This run uses the ASAP7 PDK with modified .lib files. The gates' delay, capacitance and power values were changed, so the results differ from those of the original ASAP7. The other PDK files (.lef, .gds, wire RC) are unchanged.

===== config.mk =====
export PLATFORM = asap7
export DESIGN_NAME = sipo_capture_sched
export DESIGN_NICKNAME = d
export VERILOG_FILES = /design/src/rtl/sipo_capture_sched_pkg.sv /design/src/rtl/sipo_capture_sched_rr_pick.sv /design/src/rtl/sipo_capture_sched.sv
export SDC_FILE = /design/constraint.sdc
export NUM_CORES = 1
export LEC_CHECK = 0
export BC_NLDM_LIB_FILES = /design/modified/asap7sc7p5t_AO_RVT_FF_nldm_211120.lib /design/modified/asap7sc7p5t_INVBUF_RVT_FF_nldm_220122.lib /design/modified/asap7sc7p5t_OA_RVT_FF_nldm_211120.lib /design/modified/asap7sc7p5t_SIMPLE_RVT_FF_nldm_211120.lib /design/modified/asap7sc7p5t_SEQ_RVT_FF_nldm_220123.lib
export BUFFER_PORTS_ARGS = -buffer_cell BUFx2_ASAP7_75t_R
export CAP_MARGIN = 15
export CORE_MARGIN = 0.75
export CORE_UTILIZATION = 52
export CORNER = BC
export DETAILED_ROUTE_END_ITERATION = 10
export PLACE_DENSITY_LB_ADDON = 0.12
export SLEW_MARGIN = 40
export SYNTH_ARGS = -nofsm -noshare
export SYNTH_HDL_FRONTEND = slang
export SYNTH_SLANG_ARGS = --single-unit

===== constraint.sdc =====
# times in ps, capacitances in fF
create_clock -name i_clk -period 170 [get_ports i_clk]
set_input_delay 34 -clock i_clk [delete_from_list [all_inputs] [get_ports i_clk]]
set_output_delay 34 -clock i_clk [all_outputs]
set_load 5 [all_outputs]

===== src/rtl/sipo_capture_sched_pkg.sv =====
// Shared types and default sizing for the serial capture scheduler.
package sipo_capture_pkg;

  typedef enum logic [1:0] {
    IDLE    = 2'd0,
    CAPTURE = 2'd1,
    HOLD    = 2'd2
  } state_t;

  localparam int WIDTH_DEF = 8;
  localparam int N_REQ_DEF = 2;

endpackage


===== src/rtl/sipo_capture_sched_rr_pick.sv =====
// Combinational round-robin selector: first requester at or after ptr,
// wrapping modulo N_REQ. Produces a one-hot grant and its encoded index.
module rr_pick #(
  parameter  int N_REQ = 2,
  localparam int SRC_W = $clog2(N_REQ)
) (
  input  logic [N_REQ-1:0] req,
  input  logic [SRC_W-1:0] ptr,
  output logic [N_REQ-1:0] gnt,
  output logic [SRC_W-1:0] idx
);

  logic             found;
  logic [SRC_W-1:0] cand;

  // Scan lanes starting at the pointer; the first requester wins.
  always_comb begin
    gnt   = '0;
    idx   = '0;
    found = 1'b0;
    cand  = '0;
    for (int i = 0; i < N_REQ; i++) begin
      cand = SRC_W'((int'(ptr) + i) % N_REQ);
      if (!found && req[cand]) begin
        gnt[cand] = 1'b1;
        idx       = cand;
        found     = 1'b1;
      end
    end
  end

endmodule


===== src/rtl/sipo_capture_sched.sv =====
// Shares one serial-in/parallel-out capture register between N_REQ serial
// lanes. Grants lanes round-robin, captures WIDTH bits LSB first from the
// granted lane and holds the finished word on a valid/ready port.
module sipo_capture_sched
  import sipo_capture_pkg::*;
#(
  parameter  int WIDTH = WIDTH_DEF,
  parameter  int N_REQ = N_REQ_DEF,
  localparam int SRC_W = $clog2(N_REQ)
) (
  input  logic             i_clk,
  input  logic             i_rst,
  input  logic [N_REQ-1:0] i_req,
  input  logic [N_REQ-1:0] i_bit,
  output logic [N_REQ-1:0] o_gnt,
  output logic             o_busy,
  output logic [WIDTH-1:0] o_data,
  output logic [SRC_W-1:0] o_src,
  output logic             o_valid,
  input  logic             i_ready
);

  localparam int               CNT_W    = $clog2(WIDTH);
  localparam logic [CNT_W-1:0] CNT_LAST = CNT_W'(WIDTH - 1);

  state_t           state, state_nxt;
  logic [CNT_W-1:0] cnt;
  logic [SRC_W-1:0] ptr;
  logic [SRC_W-1:0] gnt_idx;
  logic [SRC_W-1:0] ptr_inc;
  logic [N_REQ-1:0] pick_gnt;
  logic [SRC_W-1:0] pick_idx;
  logic [WIDTH-1:0] shreg;
  logic [WIDTH-1:0] word_nxt;
  logic             cur_bit;
  logic             cur_req;
  logic             start, abort, done, accept;

  rr_pick #(.N_REQ(N_REQ)) u_rr_pick (
    .req (i_req),
    .ptr (ptr),
    .gnt (pick_gnt),
    .idx (pick_idx)
  );

  assign cur_bit = i_bit[gnt_idx];
  assign cur_req = i_req[gnt_idx];
  assign o_busy  = (state != IDLE);
  assign ptr_inc = (gnt_idx == SRC_W'(N_REQ - 1)) ? '0 : gnt_idx + SRC_W'(1);

  // Capture word as it will look after this edge's bit is inserted.
  always_comb begin
    word_nxt      = shreg;
    word_nxt[cnt] = cur_bit;
  end

  // Next-state decode; a dropped request outranks word completion.
  always_comb begin
    state_nxt = state;
    start     = 1'b0;
    abort     = 1'b0;
    done      = 1'b0;
    accept    = 1'b0;
    case (state)
      IDLE: begin
        if (|i_req) begin
          start     = 1'b1;
          state_nxt = CAPTURE;
        end
      end
      CAPTURE: begin
        if (!cur_req) begin
          abort     = 1'b1;
          state_nxt = IDLE;
        end else if (cnt == CNT_LAST) begin
          done      = 1'b1;
          state_nxt = HOLD;
        end
      end
      HOLD: begin
        if (o_valid && i_ready) begin
          accept    = 1'b1;
          state_nxt = IDLE;
        end
      end
      default: state_nxt = IDLE;
    endcase
  end

  // State register.
  always_ff @(posedge i_clk) begin
    if (i_rst) state <= IDLE;
    else       state <= state_nxt;
  end

  // Grant, counter, pointer and output word registers.
  always_ff @(posedge i_clk) begin
    if (i_rst) begin
      o_gnt   <= '0;
      o_valid <= 1'b0;
      o_data  <= '0;
      o_src   <= '0;
      cnt     <= '0;
      ptr     <= '0;
      gnt_idx <= '0;
    end else begin
      if (start) begin
        o_gnt   <= pick_gnt;
        gnt_idx <= pick_idx;
        cnt     <= '0;
      end
      if (state == CAPTURE && !abort && !done) cnt <= cnt + CNT_W'(1);
      if (abort) begin
        o_gnt <= '0;
        cnt   <= '0;
        ptr   <= ptr_inc;
      end
      if (done) begin
        o_gnt   <= '0;
        o_valid <= 1'b1;
        o_data  <= word_nxt;
        o_src   <= gnt_idx;
        ptr     <= ptr_inc;
        cnt     <= '0;
      end
      if (accept) o_valid <= 1'b0;
    end
  end

  // Shift register is pure data: every bit is rewritten before it is used.
  always_ff @(posedge i_clk) begin
    if (state == CAPTURE) shreg <= word_nxt;
  end

endmodule


===== asap7_excerpts/config.mk =====
# From asap7/config.mk (excerpt)
# A value set with ?= is a default, which the design's own settings replace.
export DONT_USE_CELLS          = *x1p*_ASAP7* *xp*_ASAP7*
export DONT_USE_CELLS          += SDF* ICG*
export IO_PLACER_H             ?= M4
export IO_PLACER_V             ?= M5
export PLACE_DENSITY ?= 0.60
export MIN_ROUTING_LAYER       ?= M2
export MIN_CLK_ROUTING_LAYER   ?= M4
export MAX_ROUTING_LAYER       ?= M7

===== asap7_excerpts/tech.lef =====
# From asap7/lef/asap7_tech_1x_201209.lef (excerpt)
LAYER M1
  TYPE ROUTING ;
  DIRECTION VERTICAL ;
  PITCH 0.036 ;
  WIDTH 0.018 ;
END M1
LAYER M2
  TYPE ROUTING ;
  DIRECTION HORIZONTAL ;
  WIDTH 0.018 ;
  PITCH 0.045 0.036 ;
END M2
LAYER M3
  TYPE ROUTING ;
  DIRECTION VERTICAL ;
  PITCH 0.036 ;
  WIDTH 0.018 ;
END M3
LAYER M4
  TYPE ROUTING ;
  DIRECTION HORIZONTAL ;
  PITCH 0.048 ;
  WIDTH 0.024 ;
END M4
LAYER M5
  TYPE ROUTING ;
  DIRECTION VERTICAL ;
  PITCH 0.048 ;
  WIDTH 0.024 ;
END M5
LAYER M6
  TYPE ROUTING ;
  DIRECTION HORIZONTAL ;
  PITCH 0.064 ;
  WIDTH 0.032 ;
END M6
LAYER M7
  TYPE ROUTING ;
  DIRECTION VERTICAL ;
  PITCH 0.064 ;
  WIDTH 0.032 ;
  TYPE ROUTING ;
  DIRECTION VERTICAL ;
END M7
# From asap7/lef/asap7sc7p5t_28_R_1x_220121a.lef (excerpt)
SITE asap7sc7p5t
  CLASS CORE ;
  SIZE 0.054 BY 0.270 ;
END asap7sc7p5t

===== asap7_excerpts/setRC.tcl =====
# From asap7/setRC.tcl (excerpt)
# Resistance in kohm and capacitance in fF, per um of wire. Final timing uses extracted values instead.
set_layer_rc -layer M2 -resistance 4.62311E-02 -capacitance 1.84542E-01
set_layer_rc -layer M3 -resistance 3.63251E-02 -capacitance 1.53955E-01
set_layer_rc -layer M4 -resistance 2.03083E-02 -capacitance 1.89434E-01
set_layer_rc -layer M5 -resistance 1.93005E-02 -capacitance 1.71593E-01
set_layer_rc -layer M6 -resistance 1.18619E-02 -capacitance 1.76146E-01
set_layer_rc -layer M7 -resistance 1.25311E-02 -capacitance 1.47030E-01
set_wire_rc -signal -resistance 3.23151E-02 -capacitance 1.73323E-01
set_wire_rc -clock -resistance 5.13971E-02 -capacitance 1.44549E-01

===== asap7_excerpts/modified/cells.lib =====
/* Modified .lib (not the original ASAP7 values) */
/* Excerpt of the modified library that the flow read. Cells: for some kinds of gate, the type with
   the most total area after synthesis (run 1). It also covers part of the worst setup path after
   layout (run 1). Some of that path's arcs have their delay table, with only the index points near
   the path's slews and loads. Of an arc's conditions, only those that set its delay on the path are
   kept. Further tables are examples, with their first few index points only. All files have the
   units and conditions of the first. Other cells, attributes and tables are omitted. */
/* /design/modified/asap7sc7p5t_AO_RVT_FF_nldm_211120.lib (modified) */
library (asap7sc7p5t_AO_RVT_FF_nldm_211120) {
  delay_model : table_lookup;
  capacitive_load_unit (1,ff);
  leakage_power_unit : "1pW";
  time_unit : "1ps";
  voltage_unit : "1V";
  nom_voltage : 0.77;
  lu_table_template (delay_template_7x7_x1) {
    variable_1 : input_net_transition;
    variable_2 : total_output_net_capacitance;
  }
  cell (AO21x2_ASAP7_75t_R) {
    area : 0.10206;
    pin (Y) {
      direction : output;
      function : "(A1 * A2) + (B)";
      max_capacitance : 92.16;
      timing () {
        related_pin : "B";
        timing_sense : positive_unate;
        timing_type : combinational;
        when : "(!A1 * A2)";
        cell_fall (delay_template_7x7_x1) {
          index_1 ("5, 10");
          index_2 ("1.44, 2.88, 5.76");
          values ( \
            "20.3599, 23.1414, 27.7661", \
            "21.6222, 24.4133, 29.0342" \
          );
        }
      }
    }
    pin (A1) {
      direction : input;
      capacitance : 0.607242;
    }
    pin (A2) {
      direction : input;
      capacitance : 0.622847;
    }
    pin (B) {
      direction : input;
      capacitance : 0.623095;
    }
  }
  cell (AO31x2_ASAP7_75t_R) {
    area : 0.23328;
    leakage_power () {
      value : 141.733;
    }
    pin (Y) {
      direction : output;
      function : "(A1 * A2 * A3) + (B)";
      max_capacitance : 92.16;
      timing () {
        related_pin : "A2";
        timing_sense : positive_unate;
        timing_type : combinational;
        cell_fall (delay_template_7x7_x1) {
          index_1 ("10, 20");
          index_2 ("1.44, 2.88, 5.76");
          values ( \
            "17.0518, 19.5151, 23.7567", \
            "19.3477, 21.828, 26.0895" \
          );
        }
      }
    }
    pin (A1) {
      direction : input;
      capacitance : 1.21188;
    }
    pin (A2) {
      direction : input;
      capacitance : 1.13452;
    }
    pin (A3) {
      direction : input;
      capacitance : 1.12465;
    }
    pin (B) {
      direction : input;
      capacitance : 0.976052;
    }
  }
}
/* /design/modified/asap7sc7p5t_INVBUF_RVT_FF_nldm_220122.lib (modified) */
library (asap7sc7p5t_INVBUF_RVT_FF_nldm_211120) {
  lu_table_template (delay_template_7x7_x1) {
    variable_1 : input_net_transition;
    variable_2 : total_output_net_capacitance;
  }
  power_lut_template (power_template_7x7_x1) {
    variable_1 : input_transition_time;
    variable_2 : total_output_net_capacitance;
  }
  cell (BUFx3_ASAP7_75t_R) {
    area : 0.08748;
    pin (Y) {
      direction : output;
      function : "A";
      max_capacitance : 92.16;
      timing () {
        related_pin : "A";
        timing_sense : positive_unate;
        timing_type : combinational;
        cell_fall (delay_template_7x7_x1) {
          index_1 ("10, 20, 40");
          index_2 ("5.76, 11.52, 23.04");
          values ( \
            "19.7403, 24.9719, 34.8799", \
            "23.1036, 28.3492, 38.2492", \
            "28.3712, 33.7199, 43.6669" \
          );
        }
      }
    }
    pin (A) {
      direction : input;
      capacitance : 0.54094;
    }
  }
  cell (BUFx6f_ASAP7_75t_R) {
    area : 0.1458;
    leakage_power () {
      value : 164.386;
    }
    pin (Y) {
      direction : output;
      function : "A";
      max_capacitance : 184.32;
      internal_power () {
        related_pin : "A";
        rise_power (power_template_7x7_x1) {
          index_1 ("5, 10, 20");
          index_2 ("2.88, 5.76, 11.52");
          values ( \
            "0.572214, 0.595595, 0.623192", \
            "0.558226, 0.580273, 0.599958", \
            "0.552104, 0.568093, 0.578481" \
          );
        }
      }
    }
    pin (A) {
      direction : input;
      capacitance : 1.03986;
    }
  }
  cell (INVx1_ASAP7_75t_R) {
    area : 0.04374;
    leakage_power () {
      value : 28.0499;
    }
    pin (Y) {
      direction : output;
      function : "!A";
      max_capacitance : 46.08;
      timing () {
        related_pin : "A";
        timing_sense : negative_unate;
        timing_type : combinational;
        cell_rise (delay_template_7x7_x1) {
          index_1 ("5, 10, 20");
          index_2 ("0.72, 1.44");
          values ( \
            "6.84692, 9.45037", \
            "8.79538, 11.6673", \
            "11.5528, 15.3676" \
          );
        }
      }
    }
    pin (A) {
      direction : input;
      capacitance : 0.724739;
    }
  }
}
/* /design/modified/asap7sc7p5t_OA_RVT_FF_nldm_211120.lib (modified) */
library (asap7sc7p5t_OA_RVT_FF_nldm_211120) {
  lu_table_template (delay_template_7x7_x1) {
    variable_1 : input_net_transition;
    variable_2 : total_output_net_capacitance;
  }
  power_lut_template (power_template_7x7_x1) {
    variable_1 : input_transition_time;
    variable_2 : total_output_net_capacitance;
  }
  cell (OA211x2_ASAP7_75t_R) {
    area : 0.11664;
    leakage_power () {
      value : 62.6259;
    }
    pin (Y) {
      direction : output;
      function : "(A1 * B * C) + (A2 * B * C)";
      max_capacitance : 92.16;
      timing () {
        related_pin : "B";
        timing_sense : positive_unate;
        timing_type : combinational;
        when : "(A1 * A2 * C)";
        cell_fall (delay_template_7x7_x1) {
          index_1 ("5, 10");
          index_2 ("1.44, 2.88");
          values ( \
            "19.9453, 22.1908", \
            "21.1805, 23.4235" \
          );
        }
      }
      internal_power () {
        related_pin : "C";
        when : "(!A1 * A2 * B)";
        rise_power (power_template_7x7_x1) {
          index_1 ("5, 10, 20");
          index_2 ("1.44, 2.88");
          values ( \
            "0.239452, 0.245712", \
            "0.237232, 0.24328", \
            "0.234476, 0.239585" \
          );
        }
      }
    }
    pin (A1) {
      direction : input;
      capacitance : 0.400463;
    }
    pin (A2) {
      direction : input;
      capacitance : 0.42211;
    }
    pin (B) {
      direction : input;
      capacitance : 0.323393;
    }
    pin (C) {
      direction : input;
      capacitance : 0.330973;
    }
  }
}
/* /design/modified/asap7sc7p5t_SIMPLE_RVT_FF_nldm_211120.lib (modified) */
library (asap7sc7p5t_SIMPLE_RVT_FF_nldm_250407) {
  lu_table_template (delay_template_7x7) {
    variable_1 : input_net_transition;
    variable_2 : total_output_net_capacitance;
  }
  cell (AND2x4_ASAP7_75t_R) {
    area : 0.1458;
    pin (Y) {
      direction : output;
      function : "(A * B)";
      max_capacitance : 184.32;
      timing () {
        related_pin : "A";
        timing_sense : positive_unate;
        timing_type : combinational;
        cell_fall (delay_template_7x7) {
          index_1 ("20, 40");
          index_2 ("2.88, 5.76");
          values ( \
            "27.7541, 30.965", \
            "35.1145, 38.4725" \
          );
        }
      }
    }
    pin (A) {
      direction : input;
      capacitance : 1.16214;
    }
    pin (B) {
      direction : input;
      capacitance : 1.11992;
    }
  }
  cell (AND3x1_ASAP7_75t_R) {
    area : 0.08748;
    cell_leakage_power : 41.2687;
    leakage_power () {
      value : 41.2687;
    }
    pin (Y) {
      direction : output;
      function : "(A * B * C)";
      max_capacitance : 46.08;
    }
    pin (A) {
      direction : input;
      capacitance : 0.672922;
    }
    pin (B) {
      direction : input;
      capacitance : 0.63082;
    }
    pin (C) {
      direction : input;
      capacitance : 0.66478;
    }
  }
  cell (NAND2x1_ASAP7_75t_R) {
    area : 0.08748;
    cell_leakage_power : 53.3066;
    leakage_power () {
      value : 53.3066;
    }
    pin (Y) {
      direction : output;
      function : "(!A) + (!B)";
      max_capacitance : 46.08;
      timing () {
        related_pin : "A";
        timing_sense : negative_unate;
        timing_type : combinational;
        cell_rise (delay_template_7x7) {
          index_1 ("5, 10");
          index_2 ("0.72, 1.44");
          values ( \
            "6.66925, 8.39119", \
            "8.07882, 9.81105" \
          );
        }
      }
    }
    pin (A) {
      direction : input;
      capacitance : 0.917133;
    }
    pin (B) {
      direction : input;
      capacitance : 0.918467;
    }
  }
  cell (NOR2x1_ASAP7_75t_R) {
    area : 0.08748;
    cell_leakage_power : 30.2761;
    leakage_power () {
      value : 30.2761;
    }
    pin (Y) {
      direction : output;
      function : "(!A * !B)";
      max_capacitance : 46.08;
      timing () {
        related_pin : "A";
        timing_sense : negative_unate;
        timing_type : combinational;
        cell_rise (delay_template_7x7) {
          index_1 ("5, 10");
          index_2 ("0.72, 1.44, 2.88");
          values ( \
            "10.0907, 12.9001, 18.395", \
            "11.9032, 14.8023, 20.3247" \
          );
        }
      }
    }
    pin (A) {
      direction : input;
      capacitance : 0.806186;
    }
    pin (B) {
      direction : input;
      capacitance : 0.817101;
    }
  }
  cell (OR3x1_ASAP7_75t_R) {
    area : 0.08748;
    cell_leakage_power : 75.719;
    leakage_power () {
      value : 75.719;
    }
    pin (Y) {
      direction : output;
      function : "(A) + (B) + (C)";
      max_capacitance : 46.08;
      timing () {
        related_pin : "A";
        timing_sense : positive_unate;
        timing_type : combinational;
        cell_rise (delay_template_7x7) {
          index_1 ("5, 10");
          index_2 ("0.72, 1.44");
          values ( \
            "8.98698, 10.8595", \
            "10.253, 12.1279" \
          );
        }
      }
    }
    pin (A) {
      direction : input;
      capacitance : 0.464123;
    }
    pin (B) {
      direction : input;
      capacitance : 0.435363;
    }
    pin (C) {
      direction : input;
      capacitance : 0.45885;
    }
  }
  cell (XOR2x2_ASAP7_75t_R) {
    area : 0.16038;
    cell_leakage_power : 127.753;
    leakage_power () {
      value : 127.753;
    }
    pin (Y) {
      direction : output;
      function : "(A * !B) + (!A * B)";
      max_capacitance : 92.16;
      timing () {
        related_pin : "A";
        timing_sense : non_unate;
        timing_type : combinational;
        cell_rise (delay_template_7x7) {
          index_1 ("5, 10");
          index_2 ("1.44, 2.88, 5.76");
          values ( \
            "30.9816, 34.449, 40.3515", \
            "32.9496, 36.4225, 42.3238" \
          );
        }
      }
    }
    pin (A) {
      direction : input;
      capacitance : 0.985868;
    }
    pin (B) {
      direction : input;
      capacitance : 1.07092;
    }
  }
}
/* /design/modified/asap7sc7p5t_SEQ_RVT_FF_nldm_220123.lib (modified) */
library (asap7sc7p5t_SEQ_RVT_FF_nldm_220123) {
  lu_table_template (delay_template_7x7) {
    variable_1 : input_net_transition;
    variable_2 : total_output_net_capacitance;
  }
  power_lut_template (passive_power_template_7x1) {
    variable_1 : input_transition_time;
  }
  cell (DFFHQNx1_ASAP7_75t_R) {
    area : 0.2916;
    leakage_power () {
      value : 144.67;
    }
    pin (QN) {
      direction : output;
      function : "IQN";
      max_capacitance : 46.08;
      timing () {
        related_pin : "CLK";
        timing_sense : non_unate;
        timing_type : rising_edge;
        cell_fall (delay_template_7x7) {
          index_1 ("20, 40, 80");
          index_2 ("2.88, 5.76, 11.52");
          values ( \
            "42.5986, 50.8401, 64.5978", \
            "46.2441, 54.4854, 68.2334", \
            "51.0528, 59.3015, 73.0345" \
          );
        }
      }
    }
    pin (CLK) {
      direction : input;
      capacitance : 0.422828;
      internal_power () {
        when : "(!D * !QN)";
        fall_power (passive_power_template_7x1) {
          index_1 ("5, 10, 20");
          values ( \
            "0.883225, 0.876096, 0.86975" \
          );
        }
      }
    }
    pin (D) {
      direction : input;
      capacitance : 0.503293;
    }
    ff (IQN,IQNN) {
      clocked_on : "CLK";
      next_state : "!D";
    }
  }
}

Results with the modified .lib:
== Word level (Yosys, flattened, before mapping) ==
Index checks and enable logic that the tools add are counted.
Word-level totals
  flip-flop bits (word level): 27
  input port bits: 7
  output and inout bits: 13
  logic and storage cells: 83
Cells by class
  $add $sub $neg: 3
  order comparisons: 7
  eq/ne operators: 6
  muxes and demuxes: 39
  bitwise operators: 1
  reductions and logical operators: 18
Operator list (count)
  $mux W1: 26
  $mux W2: 6
  $bwmux W8: 1
  $logic_and A1 B1 Y1: 7
  $lt A1 B2 Y1 const B: 3
  $mux W3: 2
  $pmux W2 S3: 1
  $reduce_bool A2 Y1: 3
  $lt A3 B4 Y1 const B: 1
  $ne A2 B2 Y1 const B: 2
  $reduce_or A2 Y1: 2
  $add A3 B1 Y3 const B: 1
  $demux W1 S3: 1
  $eq A3 B3 Y1 const B: 1
  $ge A3 B1 Y1 const B: 1
  $logic_not A1 Y1: 3
  $ne A3 B3 Y1 const B: 1
  $reduce_and A3 Y1: 1
  $reduce_or A3 Y1: 1
  $add A1 B1 Y1 const B: 2
  $demux W1 S1: 2
  $eq A2 B1 Y1 const B: 1
  $eq A2 B2 Y1 const B: 1
  $ge A1 B1 Y1 const B: 2
  2 further kinds: 2

== Longest topological paths before layout ==
Gate-level depths: netlist (run 1).
  depth after elaboration: 8
  depth in mapped cells: 7
  depth with buffers taken out: 4

== Modules after synthesis ==
A second synthesis (run 1) with hierarchy kept.
Second synthesis, totals
  cells, all modules: 162
  area, all modules: 20.704 um^2
Modules (own cells, without submodules)
  sipo_capture_sched: times used 1, cells an instance 158, area each 20.354 um^2, seq. area each 7.582 um^2
  rr_pick: times used 1, cells an instance 4, area each 0.350 um^2, seq. area each 0.000 um^2

== Least setup slack after synthesis (run 1) ==
No wires, ideal clock.
  path kind: flip-flop to flip-flop
  start point: reg gnt_idx
  end point: reg cnt[1]
  setup time: 13.8 ps
  arrival time: 155.8 ps
  required time: 156.2 ps
  path slack: 0.4 ps
  cell stages (with the launch flop): 7
  path buffers: 2
  clock period less this slack: 169.6 ps
  cells stage by stage: DFFHQNx1 > AND2x4 > AO21x2 > BUFx12f > AND3x1 > OA211x2 > BUFx6f
Between the ends
  word-level cells in the longest chain between the ends: 8
  elaborated cells on any way between the ends: 13
  classes of those cells: mux (7); reduce/logical (6)
RTL lines
  from (decl): line sipo_capture_sched.sv:29  | logic [SRC_W-1:0] gnt_idx;
  from (signal assigned): line sipo_capture_sched.sv:109  | gnt_idx <= pick_idx;
  $mux W1 (implied by the code) * (2 in series): line sipo_capture_sched.sv:47  | assign cur_req = i_req[gnt_idx];
  $mux W1: line sipo_capture_sched.sv:72  | if (!cur_req) begin
  $mux W1: line sipo_capture_sched.sv:64  | case (state)
  $logic_not A1 Y1: line sipo_capture_sched.sv:112  | if (state == CAPTURE && !abort && !done) cnt <= cnt + CNT_W'(1);
  $logic_and A1 B1 Y1 (2 in series): line sipo_capture_sched.sv:112
  $mux W3 or $reduce_bool A2 Y1 (tied branches)
  to (signal assigned): line sipo_capture_sched.sv:112
  to (decl): line sipo_capture_sched.sv:27  | logic [CNT_W-1:0] cnt;
Mark *: on every way between the ends. The rest lies on a longest branch, timed or not. The select of a mux whose other input is x is not followed.
A chain may end at the register's enable or synchronous reset.

== Final worst setup path (run 1) ==
  start point: reg gnt_idx
  end point: reg o_data[5]
Between the ends
  word-level cells in the longest chain between the ends: 4
  elaborated cells on any way between the ends: 7
  classes of those cells: mux (7)
RTL lines
  $mux W1 (implied by the code) (2 in series): line sipo_capture_sched.sv:47
  $mux W1: line sipo_capture_sched.sv:72
  $mux W1: line sipo_capture_sched.sv:64
  to (signal assigned): line sipo_capture_sched.sv:121  | o_data <= word_nxt;
  to (decl): line sipo_capture_sched.sv:17  | output logic [WIDTH-1:0] o_data,
Parallel ways exist; a longest one is shown, timed or not. The select of a mux whose other input is x is not followed.

== The excerpt's cells in the synthesized netlist (run 1) ==
Instances and area
  DFFHQNx1: count 26, area of all instances 7.582 um^2
  OA211x2: count 13, area of all instances 1.516 um^2
  BUFx6f: count 10, area of all instances 1.458 um^2
  AO31x2: count 6, area of all instances 1.400 um^2
  NAND2x1: count 12, area of all instances 1.050 um^2
  INVx1: count 22, area of all instances 0.962 um^2
  AND3x1: count 10, area of all instances 0.875 um^2
  AND2x4: count 4, area of all instances 0.583 um^2
  NOR2x1: count 6, area of all instances 0.525 um^2
  BUFx3: count 4, area of all instances 0.350 um^2
  OR3x1: count 2, area of all instances 0.175 um^2
  XOR2x2: count 1, area of all instances 0.160 um^2
  AO21x2: count 1, area of all instances 0.102 um^2
  other types (15): count 54, area of all instances 6.342 um^2
  total: count 171, area of all instances 23.080 um^2

== Cell delays on the worst setup path of the routed design (run 1) ==
Loads are pin plus wire capacitance. Wire resistance can move a delay away from a plain table lookup.
Start of the path
  path kind: flip-flop to flip-flop
  clock arrival at the launching flip-flop: 38.5 ps
Arcs
  DFFHQNx1: arc CLK -> QN, transitions rise -> fall, input wire delay 0.0 ps, slew at the input 31.8 ps, fanout 4, output load 3.89 fF, cell delay 47.5 ps, output arrival 86.0 ps
  AND2x4: arc A -> Y, transitions fall -> fall, input wire delay 0.2 ps, slew at the input 28.5 ps, fanout 2, output load 1.95 fF, cell delay 29.8 ps, output arrival 116.1 ps
  AO21x2: arc B -> Y, transitions fall -> fall, input wire delay 0.1 ps, slew at the input 9.4 ps, fanout 7, output load 5.10 fF, cell delay 27.7 ps, output arrival 143.8 ps
  BUFx3: arc A -> Y, transitions fall -> fall, input wire delay 0.4 ps, slew at the input 19.8 ps, fanout 5, output load 6.13 fF, cell delay 23.1 ps, output arrival 167.3 ps
  AO31x2: arc A2 -> Y, transitions fall -> fall, input wire delay 0.7 ps, slew at the input 15.5 ps, fanout 1, output load 0.46 fF, cell delay 16.6 ps, output arrival 184.7 ps
  OA211x2: arc B -> Y, transitions fall -> fall, input wire delay 0.0 ps, slew at the input 5.5 ps, fanout 1, output load 0.56 fF, cell delay 18.7 ps, output arrival 203.4 ps
At the end point
  arrival time: 203.4 ps
  required time: 208.3 ps
  path slack: 4.9 ps

Results with the modified .lib:
==> out/results.txt, run 1 <==
Dividing total power by cell area gives a power density of 23500 mW/mm². The kind of launch point of the worst setup path is a flip-flop. Leaving out fill and tap cells, the most frequent cells in the layout are DFFHQNx1_ASAP7_75t_R (26), INVx1_ASAP7_75t_R (22), BUFx2_ASAP7_75t_R (21). The time the final worst path needs with I/O delays and setup came out at 165.1 ps. The later pin in the worst-skew pair is clocked with a latency of 39 ps. The run gives 28 as the number of different library cells in the post-synthesis netlist. TritonCTS built the clock tree. The total wire length was 381 µm. The final total power is 0.5865 mW.

The detailed router finished its first iteration with 30 violations. The flip-flop and latch count after synthesis works out to 26. Before CTS, the worst setup slack after placement is 4.927 ps. The sequential element share of the synthesized area is 32.85%. For this run, the post-layout net count is 196. The layout overhead on the synthesized area works out to 8.150%.

The worst register-to-register path has a depth of 5. The slew of the pin with the lowest slew margin was 73.25 ps. The slowest stage of the critical path belongs to the cell DFFHQNx1_ASAP7_75t_R. The leading cell type in the layout, fill and taps excluded is DFFHQNx1_ASAP7_75t_R.

Summed over all cells, the static leakage comes to 11.98 nW. The flow ran to the end, and the final reports show no timing, DRC or antenna violations. The congestion estimate from routability-driven global placement came to 0.5227.

The number of remaining DRC errors was 0; the gate count after technology mapping was 171. Setup repair after global routing left no endpoint under its margin. The startpoint identified for the worst hold timing path is i_rst. The logs give 0 for the number of antenna repair diodes and 23.08 µm² for the post-synthesis instance area. The routed layout has 1477 vias. The floorplan has 24 rows.

Once layout is complete, the utilization of the core stands at 57.99%. The capture point of the critical path was o_data[5]. The initial utilization of the core area, before any placement, comes to 53.62%.

Data arrival time of the critical path: 203 ps. Measured along the y axis, the die boundary spans 8.162 µm. The path category of the worst min-delay check was input pin to flip-flop. For the via count of the first global-routing pass, the log shows 1372. After layout, the worst path uses 97.10% of the clock period. For this run, the top clock speed supported by timing is 6058 MHz.

The number of placed instances with taps included came out at 229. Endpoint of the lowest-slack register-to-register path: o_data[5]. The count of buffers from port buffering is 19. The die covers 66.62 µm². After clock tree synthesis, the flow added hold-fix buffers numbering 0.

The layout has 227 filler cells. The startpoint identified for the worst register-to-register timing path is gnt_idx. The max-cap violation count was 0; the largest voltage drop on the vdd net was 4.366 mV. The highest fanout seen on the critical path came out at 7. Global-route wire length before repair: 625 µm.

The root buffer cell chosen for the clock tree is BUFx2_ASAP7_75t_R. The fraction of final layout cells sized beyond drive strength 1 is 45.74%, and the number of levels in the clock H-tree is 1. A synthesized cell averages 0.1350 µm². The number of clock sinks seen by CTS is 26, and the routed wire length per instance is 1.614 µm. By startpoint and endpoint, the worst setup path is classified as flip-flop to flip-flop. The worst register-to-register path has a setup slack of 5 ps. For this run, the slowest stage of the critical path takes 48 ps. Endpoint class of the critical path: a flip-flop.

The timing startpoint of the critical path was gnt_idx. The post-synth net total came out at 178. The post-route non-filler standard cell count is 236, and the required time reported for the critical path endpoint is 208 ps. The yosys synthesis warning count is 1, and the number of top-level pins is 20.

The via-per-instance ratio came out at 6.258. For the final routed database, the setup TNS stands at 0 ps. Counting along the longest clock path gives a buffer depth of 2.

After floorplanning, the core was sized to cover 43.04 µm². Setup violations remaining at the end of the flow were counted as 0. The floorplan step set the die width to 8.162 µm. The remaining global-route overflow was 0; the total track usage was 7.382%.

Walking the worst path, the cells encountered are AND2x4, AO21x2, BUFx3, AO31x2, OA211x2. Across the routed clock network, the largest skew measured is 3.930 ps. The count of nets left with antenna violations once routing finished came out at 0.

Entering global routing, the biggest net connects 15 pins. Setup slack closes at 4.926 ps. The tools report the final-report max-slew violation count as 0. The number of clock buffers added by TritonCTS is 3.

The first detailed-routing pass took 3 iterations. The clock slew seen by the registers of the worst setup and hold paths is 32 ps, and the final hold violation count is 0. The worst slew margin relative to its limit is 77.11%. The HPWL after detailed placement is 286.7 µm.
==> timing repair <==
action / CTS / global route
setup buffers: 2 / 1
gates resized for setup: 0 / 2
endpoints found under the setup margin: 1 / 7
endpoints found under the hold margin: 0 / 0
==> power breakdown <==
group          internal (mW)  leakage (nW)  switching (mW)
sequential             0.326          3.94          0.0147
clock                 0.0336         0.137          0.0611
combinational         0.0787          7.90          0.0720
==> Yosys cell counts <==
cell type             count  area (µm²)
OA211x2_ASAP7_75t_R      13       1.516
INVx2_ASAP7_75t_R         2      0.1166
DFFHQNx1_ASAP7_75t_R     26       7.582
NOR2x1_ASAP7_75t_R        6      0.5249
AOI211x1_ASAP7_75t_R      5      0.8748
AND4x1_ASAP7_75t_R        6      0.6124
OA31x2_ASAP7_75t_R        3      0.6561
AOI21x1_ASAP7_75t_R       9       1.050
BUFx3_ASAP7_75t_R         4      0.3499
OAI22x1_ASAP7_75t_R       1      0.1458
OA21x2_ASAP7_75t_R       13       1.327
BUFx6f_ASAP7_75t_R       10       1.458
OR3x1_ASAP7_75t_R         2      0.1750
AO21x2_ASAP7_75t_R        1      0.1021
OAI21x1_ASAP7_75t_R       1      0.1166
NOR2x2_ASAP7_75t_R        1      0.1458
INVx1_ASAP7_75t_R        22      0.9623
AND2x2_ASAP7_75t_R        1     0.08748
BUFx2_ASAP7_75t_R         5      0.3645
BUFx12f_ASAP7_75t_R       1      0.2624
AND2x4_ASAP7_75t_R        4      0.5832
AND3x1_ASAP7_75t_R       10      0.8748
BUFx4f_ASAP7_75t_R        2      0.2333
AO31x2_ASAP7_75t_R        6       1.400
XOR2x2_ASAP7_75t_R        1      0.1604
NAND2x1_ASAP7_75t_R      12       1.050
AO21x1_ASAP7_75t_R        3      0.2624
OR2x2_ASAP7_75t_R         1     0.08748
==> critical path, delay by kind of cell (launching register included) <==
family | cells | cell delay, ps
AO/OA/AOI/OAI | 3 | 63
flip-flops | 1 | 48
AND/OR/NAND/NOR | 1 | 30
buffers and inverters | 1 | 23
==> metrics by stage <==
stage / hold WS [ps] / instance area (µm²)
after floorplan: 36.32 / 23.08
after global placement: 37.36 / 24.33
after detailed placement: 37.28 / 24.33
after CTS: 8.952 / 24.84
after global routing: 9.110 / 24.96
final: 9.925 / 24.96
==> logic make-up after synthesis <==
| family | share of synthesized area [%] |
|---|---|
| compound gates | 32.28 |
| simple gates | 17.94 |
| buf+inv | 16.23 |
| xor+xnor | 0.6949 |
| flops | 32.85 |
==> worst min path at each step <==
stage	to	depth (start not counted)	slack (ps)
after floorplan	shreg[5]	2	36
after global placement	shreg[1]	2	37
after detailed placement	shreg[1]	2	37
after CTS	state[1]	2	9
after global routing	state[1]	2	9
final	state[1]	2	10
==> sequential cells by signal, summed over array words and instances (netlist names) <==
register,cells
o_src,1
gnt_idx,1
cnt,3
o_data,8
ptr,1
shreg,7
state,2
o_valid,1
o_gnt,2
==> layout make-up <==
type / count / area (µm²) / area share, %
multi-input cells: 99 / 11.77 / 47.14
flip-flops and latches: 26 / 7.582 / 30.37
repair buffers: 35 / 2.799 / 11.21
well taps: 48 / 1.400 / 5.607
inverters: 24 / 1.079 / 4.322
clock buffers: 4 / 0.3353 / 1.343
==> routing by layer <==
metal	global-route usage, %	wire (µm)
M3	15.36	190
M5	1.633	9
M4	2.480	26
M7	0	0
M6	0	0
M2	16.13	155
Power figures use the tool's default switching activity.
==> run 2: changes to the inputs <==
--- a/config.mk
+++ b/config.mk
@@ -8,10 +8,12 @@
 export BC_NLDM_LIB_FILES = /design/modified/asap7sc7p5t_AO_RVT_FF_nldm_211120.lib /design/modified/asap7sc7p5t_INVBUF_RVT_FF_nldm_220122.lib /design/modified/asap7sc7p5t_OA_RVT_FF_nldm_211120.lib /design/modified/asap7sc7p5t_SIMPLE_RVT_FF_nldm_211120.lib /design/modified/asap7sc7p5t_SEQ_RVT_FF_nldm_220123.lib
 export BUFFER_PORTS_ARGS = -buffer_cell BUFx2_ASAP7_75t_R
 export CAP_MARGIN = 15
-export CORE_MARGIN = 0.75
-export CORE_UTILIZATION = 52
+export CELL_PAD_IN_SITES_DETAIL_PLACEMENT = 1
+export CELL_PAD_IN_SITES_GLOBAL_PLACEMENT = 2
+export CORE_UTILIZATION = 35
 export CORNER = BC
 export DETAILED_ROUTE_END_ITERATION = 10
+export MAX_ROUTING_LAYER = M5
 export PLACE_DENSITY_LB_ADDON = 0.12
 export SLEW_MARGIN = 40
 export SYNTH_ARGS = -nofsm -noshare
Results with the modified .lib:
==> run 2 against run 1 <==
- final cell count is 3.4% higher
- hold slack gained 9.4 ps
- non-clock buffer count shrank 2
- setup slack better by 2.9 ps
- register-to-register slack better by 3 ps
- via count hardly changed
- largest cell class unchanged
==> out/results.txt, run 2 (synthesis gave the netlist of run 1 again) <==
The clock root buffer is BUFx2_ASAP7_75t_R. The number of buffer and inverter stages on the critical path is 2 (+1). Deepest clock path buffer count: 2 (unchanged).

The post-route non-filler standard cell count came out at 244 (+3.4%). The highest fanout seen on the critical path works out to 8 (+1). Fill cell total of the finished layout: 415 (+83%). TritonCTS built the clock tree. The final-report max-slew violation count came out at 0 (unchanged). The library cells used most frequently in the layout, excluding fill and tap cells, are DFFHQNx1_ASAP7_75t_R (26), INVx1_ASAP7_75t_R (22), BUFx2_ASAP7_75t_R (21).

The count of buffers from port buffering works out to 19 (unchanged). The logs give 38 ps (about the same) for the insertion delay of the later-clocked pin in the worst-skew pair and 0 ps (unchanged) for the final total negative setup slack. The total power density per cell area is 23450 mW/mm² (-0.20%). The tools report the origin of the worst min-delay path as i_rst.

The run gives 0.5346 (+2.3%) as the final estimated routing congestion in global placement. The critical path's largest stage delay is 42 ps (-5 ps). The global-route wire length before repair is 705 µm (+13%), and the final total power is 0.5918 mW (+0.91%).

The run gives 15 (unchanged) as the largest net degree at the start of global routing. For the via count of the first global-routing pass, the log shows 1455 (+6.0%). The time the final worst path needs with I/O delays and setup came out at 162.2 ps (-2.897 ps). Among cell families on the critical path, the largest total delay comes from compound AO/OA/AOI/OAI gates.

The run finished with clean final reports. Via count of the routed design: 1476 (-0.068%). The depth of the worst hold-timing path was 3 (+1). On the critical path, the stage with the largest delay is an instance of DFFHQNx1_ASAP7_75t_R. The clock slew seen by the registers of the worst setup and hold paths came out at 31 ps (about the same). The number of levels in the clock H-tree was 1 (unchanged); the leakage power was 11.91 nW (-0.52%).

The number of buffers inserted during clock tree synthesis was 3 (unchanged); the number of antenna repair diodes was 0 (unchanged). Kind of launch point of the worst setup path: a flip-flop. The placement row count was 29 (+21%); the detailed-routing iteration count for the pre-antenna-repair pass was 3 (unchanged). The via-per-instance ratio was 6.049 (-3.3%). Half-perimeter wire length of the detailed placement result: 329.1 µm (+15%).

The maximum frequency from static timing analysis was 6166 MHz (+1.8%). The tools report the share of the core filled with cells in the final layout as 40.06% (-18 points). Cell area after placement: 24.74 µm² (+1.7%).

The maximum clock skew at final layout is 2.244 ps (-1.686 ps). Walking the worst path, the cells encountered are BUFx6f, INVx2, AO21x2, AO21x1, AND3x1. Required time reported for the critical path endpoint: 201 ps (-7 ps). The remaining antenna violation count came out at 0 (unchanged).

The tools report the endpoint of the worst hold-timing path as state[1]. The number of top-level pins is 20 (unchanged). The critical path in this run is classified as flip-flop to flip-flop.

Setup repair after global routing left no endpoint under its margin. The largest registers in the layout are o_data: 8 flops, shreg: 7 flops, cnt: 3 flops. The starting density of the core was 36.63% (-17 points); the number of clock sinks seen by CTS was 26 (unchanged). For the final instance area, the log shows 25.24 µm² (+1.1%). The path category of the worst min-delay check was input pin to flip-flop.

The data arrival time of the critical path came out at 194 ps (-10 ps). For the number of remaining DRC errors, the log shows 0 (unchanged). The portion of the clock cycle consumed by the worst path in the final layout was 95.40% (-1.7 points); the number of placed instances with taps included was 239 (+4.4%). The slew of the pin with the lowest slew margin was 67.49 ps (-5.760 ps); the number of flip-flops in the largest register was 8 (unchanged). The largest voltage drop on the vdd net came out at 4.638 mV (+6.2%). The area of the placeable core came out at 63.00 µm² (+46%). The remaining global-route overflow came out at 0 (unchanged).

The length in cells of the worst reg-to-reg path is 5 (unchanged), and the register-to-register setup slack is 8 ps (+3 ps). The die area is 102.4 µm² (+54%). STA classifies the critical path endpoint as a flip-flop. The max-cap violation count is 0 (unchanged). The final hold violation count came out at 0 (unchanged). The worst register-to-register path ends at o_gnt[1]. The chip width is 10.12 µm (+24%). Leading cell type in the layout, fill and taps excluded: DFFHQNx1_ASAP7_75t_R.

For the number of violations reported at the end of detailed-routing iteration 0, the log shows 35 (+17%). The die boundary height is 10.12 µm (+24%), and the number of nets at the end of the flow is 194 (-1.0%). The area growth from synthesis to layout is 9.350%.

The run gives 78.91% (+1.8 points) as the worst slew margin relative to its limit. Routed wire length per instance: 1.775 µm (+9.9%). The worst register-to-register path begins at gnt_idx. For the total track usage, the log shows 7.151% (-0.23 points). More flip-flops sit in one register than any other, and that register is o_data. The logs give 0 (unchanged) for the final-report setup violation count and 433 µm (+14%) for the total wire length.

The fraction of final layout cells sized beyond drive strength 1 is 44.62% (-1.1 points).
-- run 2: layout make-up --
class,count,area (µm²),area share (%)
Sequential cell,26,7.582,30.04
Tap cell,58,1.691,6.701
Clock buffer,4,0.3353,1.329
Multi-Input combinational cell,99,11.75,46.56
Inverter,24,1.079,4.275
Timing Repair Buffer,33,2.799,11.09
-- run 2: where the power goes --
part | switching [mW] | total [mW] | internal, mW
Combinational | 0.0740 | 0.154 | 0.0797
Sequential | 0.0142 | 0.341 | 0.326
Clock | 0.0638 | 0.0975 | 0.0337
-- run 2: repair_timing --
item	CTS	global route
setup endpoints to repair	1	1
hold buffers	0	0
setup buffers	1	0
resized for setup	0	2
-- run 2: through the flow --
| stage | setup WS, ps | hold slack [ps] |
|---|---|---|
| floorplan | 0.3904 | 36.32 |
| global placement | 4.683 | 37.36 |
| detailed placement | 2.860 | 37.48 |
| CTS | 2.406 | 19.17 |
| global route | 1.115 | 19.22 |
| finish | 7.823 | 19.34 |
-- run 2: per-layer routing --
layer | GRT usage, % | wire length [µm]
M7 | - | 0
M6 | - | 0
M4 | 1.338 | 18
M2 | 13.60 | 206
M3 | 10.21 | 193
M5 | 1.564 | 14
-- run 2: how the worst max path moves through the flow --
stage / start / to / cells after the start
finish: gnt_idx / o_gnt[1] / 5
global route: state[0] / o_busy / 3
CTS: state[0] / o_busy / 3
detailed placement: i_req[0] / o_data[4] / 6
global placement: i_req[0] / o_data[5] / 6
floorplan: gnt_idx / cnt[1] / 6
-- run 2: tightest hold or removal path: cells and delay by family --
| kind | cells | cell delay [ps] |
|---|---|---|
| compound gates | 1 | 7 |
| buf+inv | 2 | 29 |
==> run 3: changes to the inputs <==
--- a/config.mk
+++ b/config.mk
@@ -5,12 +5,11 @@
 export SDC_FILE = /design/constraint.sdc
 export NUM_CORES = 1
 export LEC_CHECK = 0
+export ABC_CLOCK_PERIOD_IN_PS = 170
 export BC_NLDM_LIB_FILES = /design/modified/asap7sc7p5t_AO_RVT_FF_nldm_211120.lib /design/modified/asap7sc7p5t_INVBUF_RVT_FF_nldm_220122.lib /design/modified/asap7sc7p5t_OA_RVT_FF_nldm_211120.lib /design/modified/asap7sc7p5t_SIMPLE_RVT_FF_nldm_211120.lib /design/modified/asap7sc7p5t_SEQ_RVT_FF_nldm_220123.lib
 export BUFFER_PORTS_ARGS = -buffer_cell BUFx2_ASAP7_75t_R
 export CAP_MARGIN = 15
-export CELL_PAD_IN_SITES_DETAIL_PLACEMENT = 1
-export CELL_PAD_IN_SITES_GLOBAL_PLACEMENT = 2
-export CORE_UTILIZATION = 35
+export CORE_UTILIZATION = 52
 export CORNER = BC
 export DETAILED_ROUTE_END_ITERATION = 10
 export MAX_ROUTING_LAYER = M5
@@ -18,4 +17,6 @@
 export SLEW_MARGIN = 40
 export SYNTH_ARGS = -nofsm -noshare
 export SYNTH_HDL_FRONTEND = slang
+export SYNTH_HIERARCHICAL = 1
+export SYNTH_MINIMUM_KEEP_SIZE = 0
 export SYNTH_SLANG_ARGS = --single-unit
Results with the modified .lib:
==> run 3 against run 2 <==
- combinational power shrank 19%
- largest power group unchanged
- register-to-register slack lost 6 ps
- global-route usage grew 2.1 points
- area after synthesis shrank 10%
- design area shrank 2.4%
- core utilization grew 23 points
- hold slack gained 7.0 ps
- clock-buffer cell count is the same
- sequential share of layout area grew 0.73 points
==> out/results.txt, run 3 <==
Cell with the most instances after synthesis: DFFHQNx1_ASAP7_75t_R. The via count of the routed design is 1527 (+3.5%), and the largest voltage drop on the vdd net is 6.186 mV (+33%). In the layout the commonest cells are DFFHQNx1_ASAP7_75t_R (26), INVx1_ASAP7_75t_R (23), BUFx2_ASAP7_75t_R (22).

The count of buffers from port buffering was 19 (unchanged); the largest net degree at the start of global routing was 15 (unchanged). The top-area cell type share of the netlist area came out at 36.62% (+3.8 points). The final-report max-slew violation count was 0 (unchanged); the total wire length was 378 µm (-13%). The largest family of logic cells by synthesized area is compound AO/OA/AOI/OAI gates.

Setup repair after global routing could not meet its margin everywhere. The total track usage was 9.240% (+2.1 points). The final-report setup violation count is 0 (unchanged). For the number of antenna repair diodes, the log shows 0 (unchanged).

The tools report the number of placed instances with taps included as 231 (-3.3%). The number of flip-flops in the largest register was 8 (unchanged); the depth of the worst hold-timing path was 3 (unchanged). The number of top-level pins came out at 20 (unchanged). The highest fanout seen on the critical path came out at 8 (unchanged).

Area of the placeable core: 38.90 µm² (-38%). The number of remaining DRC errors was 0 (unchanged); the share of synthesized cell area in and, or, nand and nor gates was 22.32% (+4.4 points). Relative to the synthesized area, the layout overhead comes to 19.01%. The clock slew seen by the registers of the worst setup and hold paths is 32 ps (about the same), and the chip width is 8.309 µm (-18%).

The flip-flop and latch count after synthesis works out to 26 (unchanged). The tools report the endpoint of the lowest-slack register-to-register path as o_data[4]. The clock root buffer is BUFx2_ASAP7_75t_R. The async set or reset register ratio after synthesis was 0% (unchanged).

The number of levels in the clock H-tree is 1 (unchanged), and the yosys synthesis warning count is 33 (+32). The mean cell area of the mapped netlist came out at 0.1278 µm² (-5.3%). Among all flip-flop cells after synthesis, the most frequent one is DFFHQNx1_ASAP7_75t_R.

Sorting the synthesized cells by area gives the leading types as DFFHQNx1_ASAP7_75t_R (37%), AOI21x1_ASAP7_75t_R (7.9%), AOI211x1_ASAP7_75t_R (6.8%). The portion of the clock cycle consumed by the worst path in the final layout came out at 98.93% (+3.5 points). The origin of the worst min-delay path is i_rst. The number of nets at the end of the flow came out at 199 (+2.6%). Synthesized-area fraction occupied by adder cells: 0% (unchanged).

For the deepest clock path buffer count, the log shows 2 (unchanged). The register name with the most flops was o_data. The worst hold path terminates at state[1]. Xor and xnor fraction of the mapped netlist area: 0.7746% (+0.080 points). The run gives 36.62% (+3.8 points) as the sequential element share of the synthesized area.

STA classifies the critical path startpoint as a flip-flop. The run gives 23 (-21%) as the placement row count. In this run the critical register-to-register path is launched from gnt_idx. The most critical setup path has its startpoint at gnt_idx.

The remaining antenna violation count is 0 (unchanged). The leading cell type in the layout, fill and taps excluded is DFFHQNx1_ASAP7_75t_R. The starting density of the core was 53.23% (+17 points); the remaining global-route overflow was 0 (unchanged).

The insertion delay of the later-clocked pin in the worst-skew pair came out at 39 ps (about the same). The post-synth net total is 169 (-5.1%). STA classifies the critical path endpoint as a flip-flop. The number of buffers inserted during clock tree synthesis came out at 3 (unchanged). The run gives 87.47% (+8.6 points) as the worst slew margin relative to its limit.

The final estimated routing congestion in global placement came out at 0.5462 (+2.2%). The fill cell total of the finished layout was 221 (-47%); the time the final worst path needs with I/O delays and setup was 168.2 ps (+6.001 ps). The number of different library cells in the post-synthesis netlist was 28 (unchanged); the die area was 69.04 µm² (-33%). The required time reported for the critical path endpoint is 198 ps (-3 ps), and the slew of the pin with the lowest slew margin is 40.11 ps (-27.38 ps). For the maximum clock skew at final layout, the log shows 3.358 ps (+1.114 ps). The fraction of final layout cells sized beyond drive strength 1 was 38.74% (-5.9 points).

The run finished with clean final reports. The detailed-routing iteration count for the pre-antenna-repair pass was 2 (-1). For the register-to-register setup slack, the log shows 2 ps (-6 ps). The max-cap violation count came out at 0 (unchanged). The largest registers in the layout are o_data: 8 flops, shreg: 7 flops, cnt: 3 flops.

The post-route non-filler standard cell count was 237 (-2.9%); the final hold violation count was 0 (unchanged). The routed wire length per instance works out to 1.595 µm (-10%). The run gives 1.823 ps (-6.001 ps) as the worst-case setup margin in the final layout.

The smallest hold slack is 26.30 ps (+6.958 ps), and the post-synthesis compound-gate area fraction is 28.17% (-4.1 points). The logs give 196 ps (+3 ps) for the data arrival time of the critical path and 0 (unchanged) for the count of hold-fix buffers inserted at cts. The via-per-instance ratio is 6.443 (+6.5%), and the number of clock sinks seen by CTS is 26 (unchanged). The synthesized design spends more area on one cell type than any other, namely DFFHQNx1_ASAP7_75t_R. The maximum frequency from static timing analysis came out at 5946 MHz (-3.6%).

TritonCTS built the clock tree. The run gives 1409 (-3.2%) as the via count of the first global-routing pass. The total power density per cell area is 22190 mW/mm² (-5.4%), and the length in cells of the worst reg-to-reg path is 5 (unchanged). The tools report the global-route wire length before repair as 637 µm (-9.6%). The gate count after technology mapping was 162 (-5.3%); the setup slack at placement was -3.421 ps (-6.280 ps). The run gives 0 ps (unchanged) as the final total negative setup slack. Path category of the worst min-delay check: input pin to flip-flop.

The critical path is of the flip-flop to flip-flop type. By count the netlist is led by DFFHQNx1_ASAP7_75t_R (26), INVx1_ASAP7_75t_R (24), AOI21x1_ASAP7_75t_R (14), AND3x1_ASAP7_75t_R (12), BUFx2_ASAP7_75t_R (9). The logs give 295.3 µm (-10%) for the half-perimeter wire length of the detailed placement result and 20.70 µm² (-10%) for the post-synthesis instance area. Leakage power: 12.02 nW (+0.91%).

The number of violations reported at the end of detailed-routing iteration 0 was 16 (-54%). Die boundary height: 8.309 µm (-18%).
## run 3: what timing repair did
action                                  4_1_cts  5_1_grt
endpoints found under the setup margin        6        7
pin swaps                                     2        2
gates resized for setup                       2        1
setup buffers                                 1        1
## run 3: kinds of logic after synthesis
group,Yosys count
buffers and inverters,41
AND/OR/NAND/NOR,47
AO/OA/AOI/OAI,47
XOR/XNOR,1
flip-flops,26
## run 3: worst max-delay path by stage
stage                      endpoint  slack, ps  cells past startpoint
after detailed placement  o_data[1]         -3                      4
after global routing      o_data[1]         -3                      4
final                     o_data[4]          2                      5
after global placement    o_data[7]        0.3                      5
after floorplan           o_data[3]          1                      5
after CTS                 o_data[1]         -1                      4
## run 3: critical path, cell delays in order, from the launching register on
cell and delay, ps:
DFFHQNx1_ASAP7_75t_R 46, AND2x2_ASAP7_75t_R 31, AO21x2_ASAP7_75t_R 27, BUFx6f_ASAP7_75t_R 20
AND3x1_ASAP7_75t_R 20, AOI211x1_ASAP7_75t_R 13
## run 3: layout make-up
cell class	instances	area (µm²)	area share (%)
repair buffers	40	3.572	14.50
well taps	46	1.341	5.444
clock buffers	4	0.3353	1.361
multi-input cells	95	10.61	43.08
inverters	26	1.196	4.852
flip-flops and latches	26	7.582	30.77
## run 3: report_power, final
part / switching [mW] / internal [mW] / total, mW
sequential: 0.0114 / 0.316 / 0.327
combinational: 0.0642 / 0.0601 / 0.124
clock: 0.0619 / 0.0337 / 0.0956
total: 0.138 / 0.409 / 0.547
## run 3: stage by stage
stage	instance area [µm²]	power, mW	utilization [%]
after CTS	24.52	0.5481	63.04
after global routing	24.64	0.5575	63.34
after floorplan	20.70	0.4354	-
final	24.64	0.5469	63.34
after detailed placement	24.06	0.4607	61.84
after global placement	24.06	0.4591	61.84
## run 3: metal layers
| layer | vias to the layer above | track usage, % | wire [µm] |
|---|---|---|---|
| M7 | - | - | 0 |
| M5 | 0 | 1.794 | 9 |
| M3 | 59 | 14.15 | 183 |
| M2 | 838 | 16.52 | 161 |
| M4 | 13 | 1.890 | 24 |
| M1 | 617 | - | - |
| M6 | 0 | - | 0 |
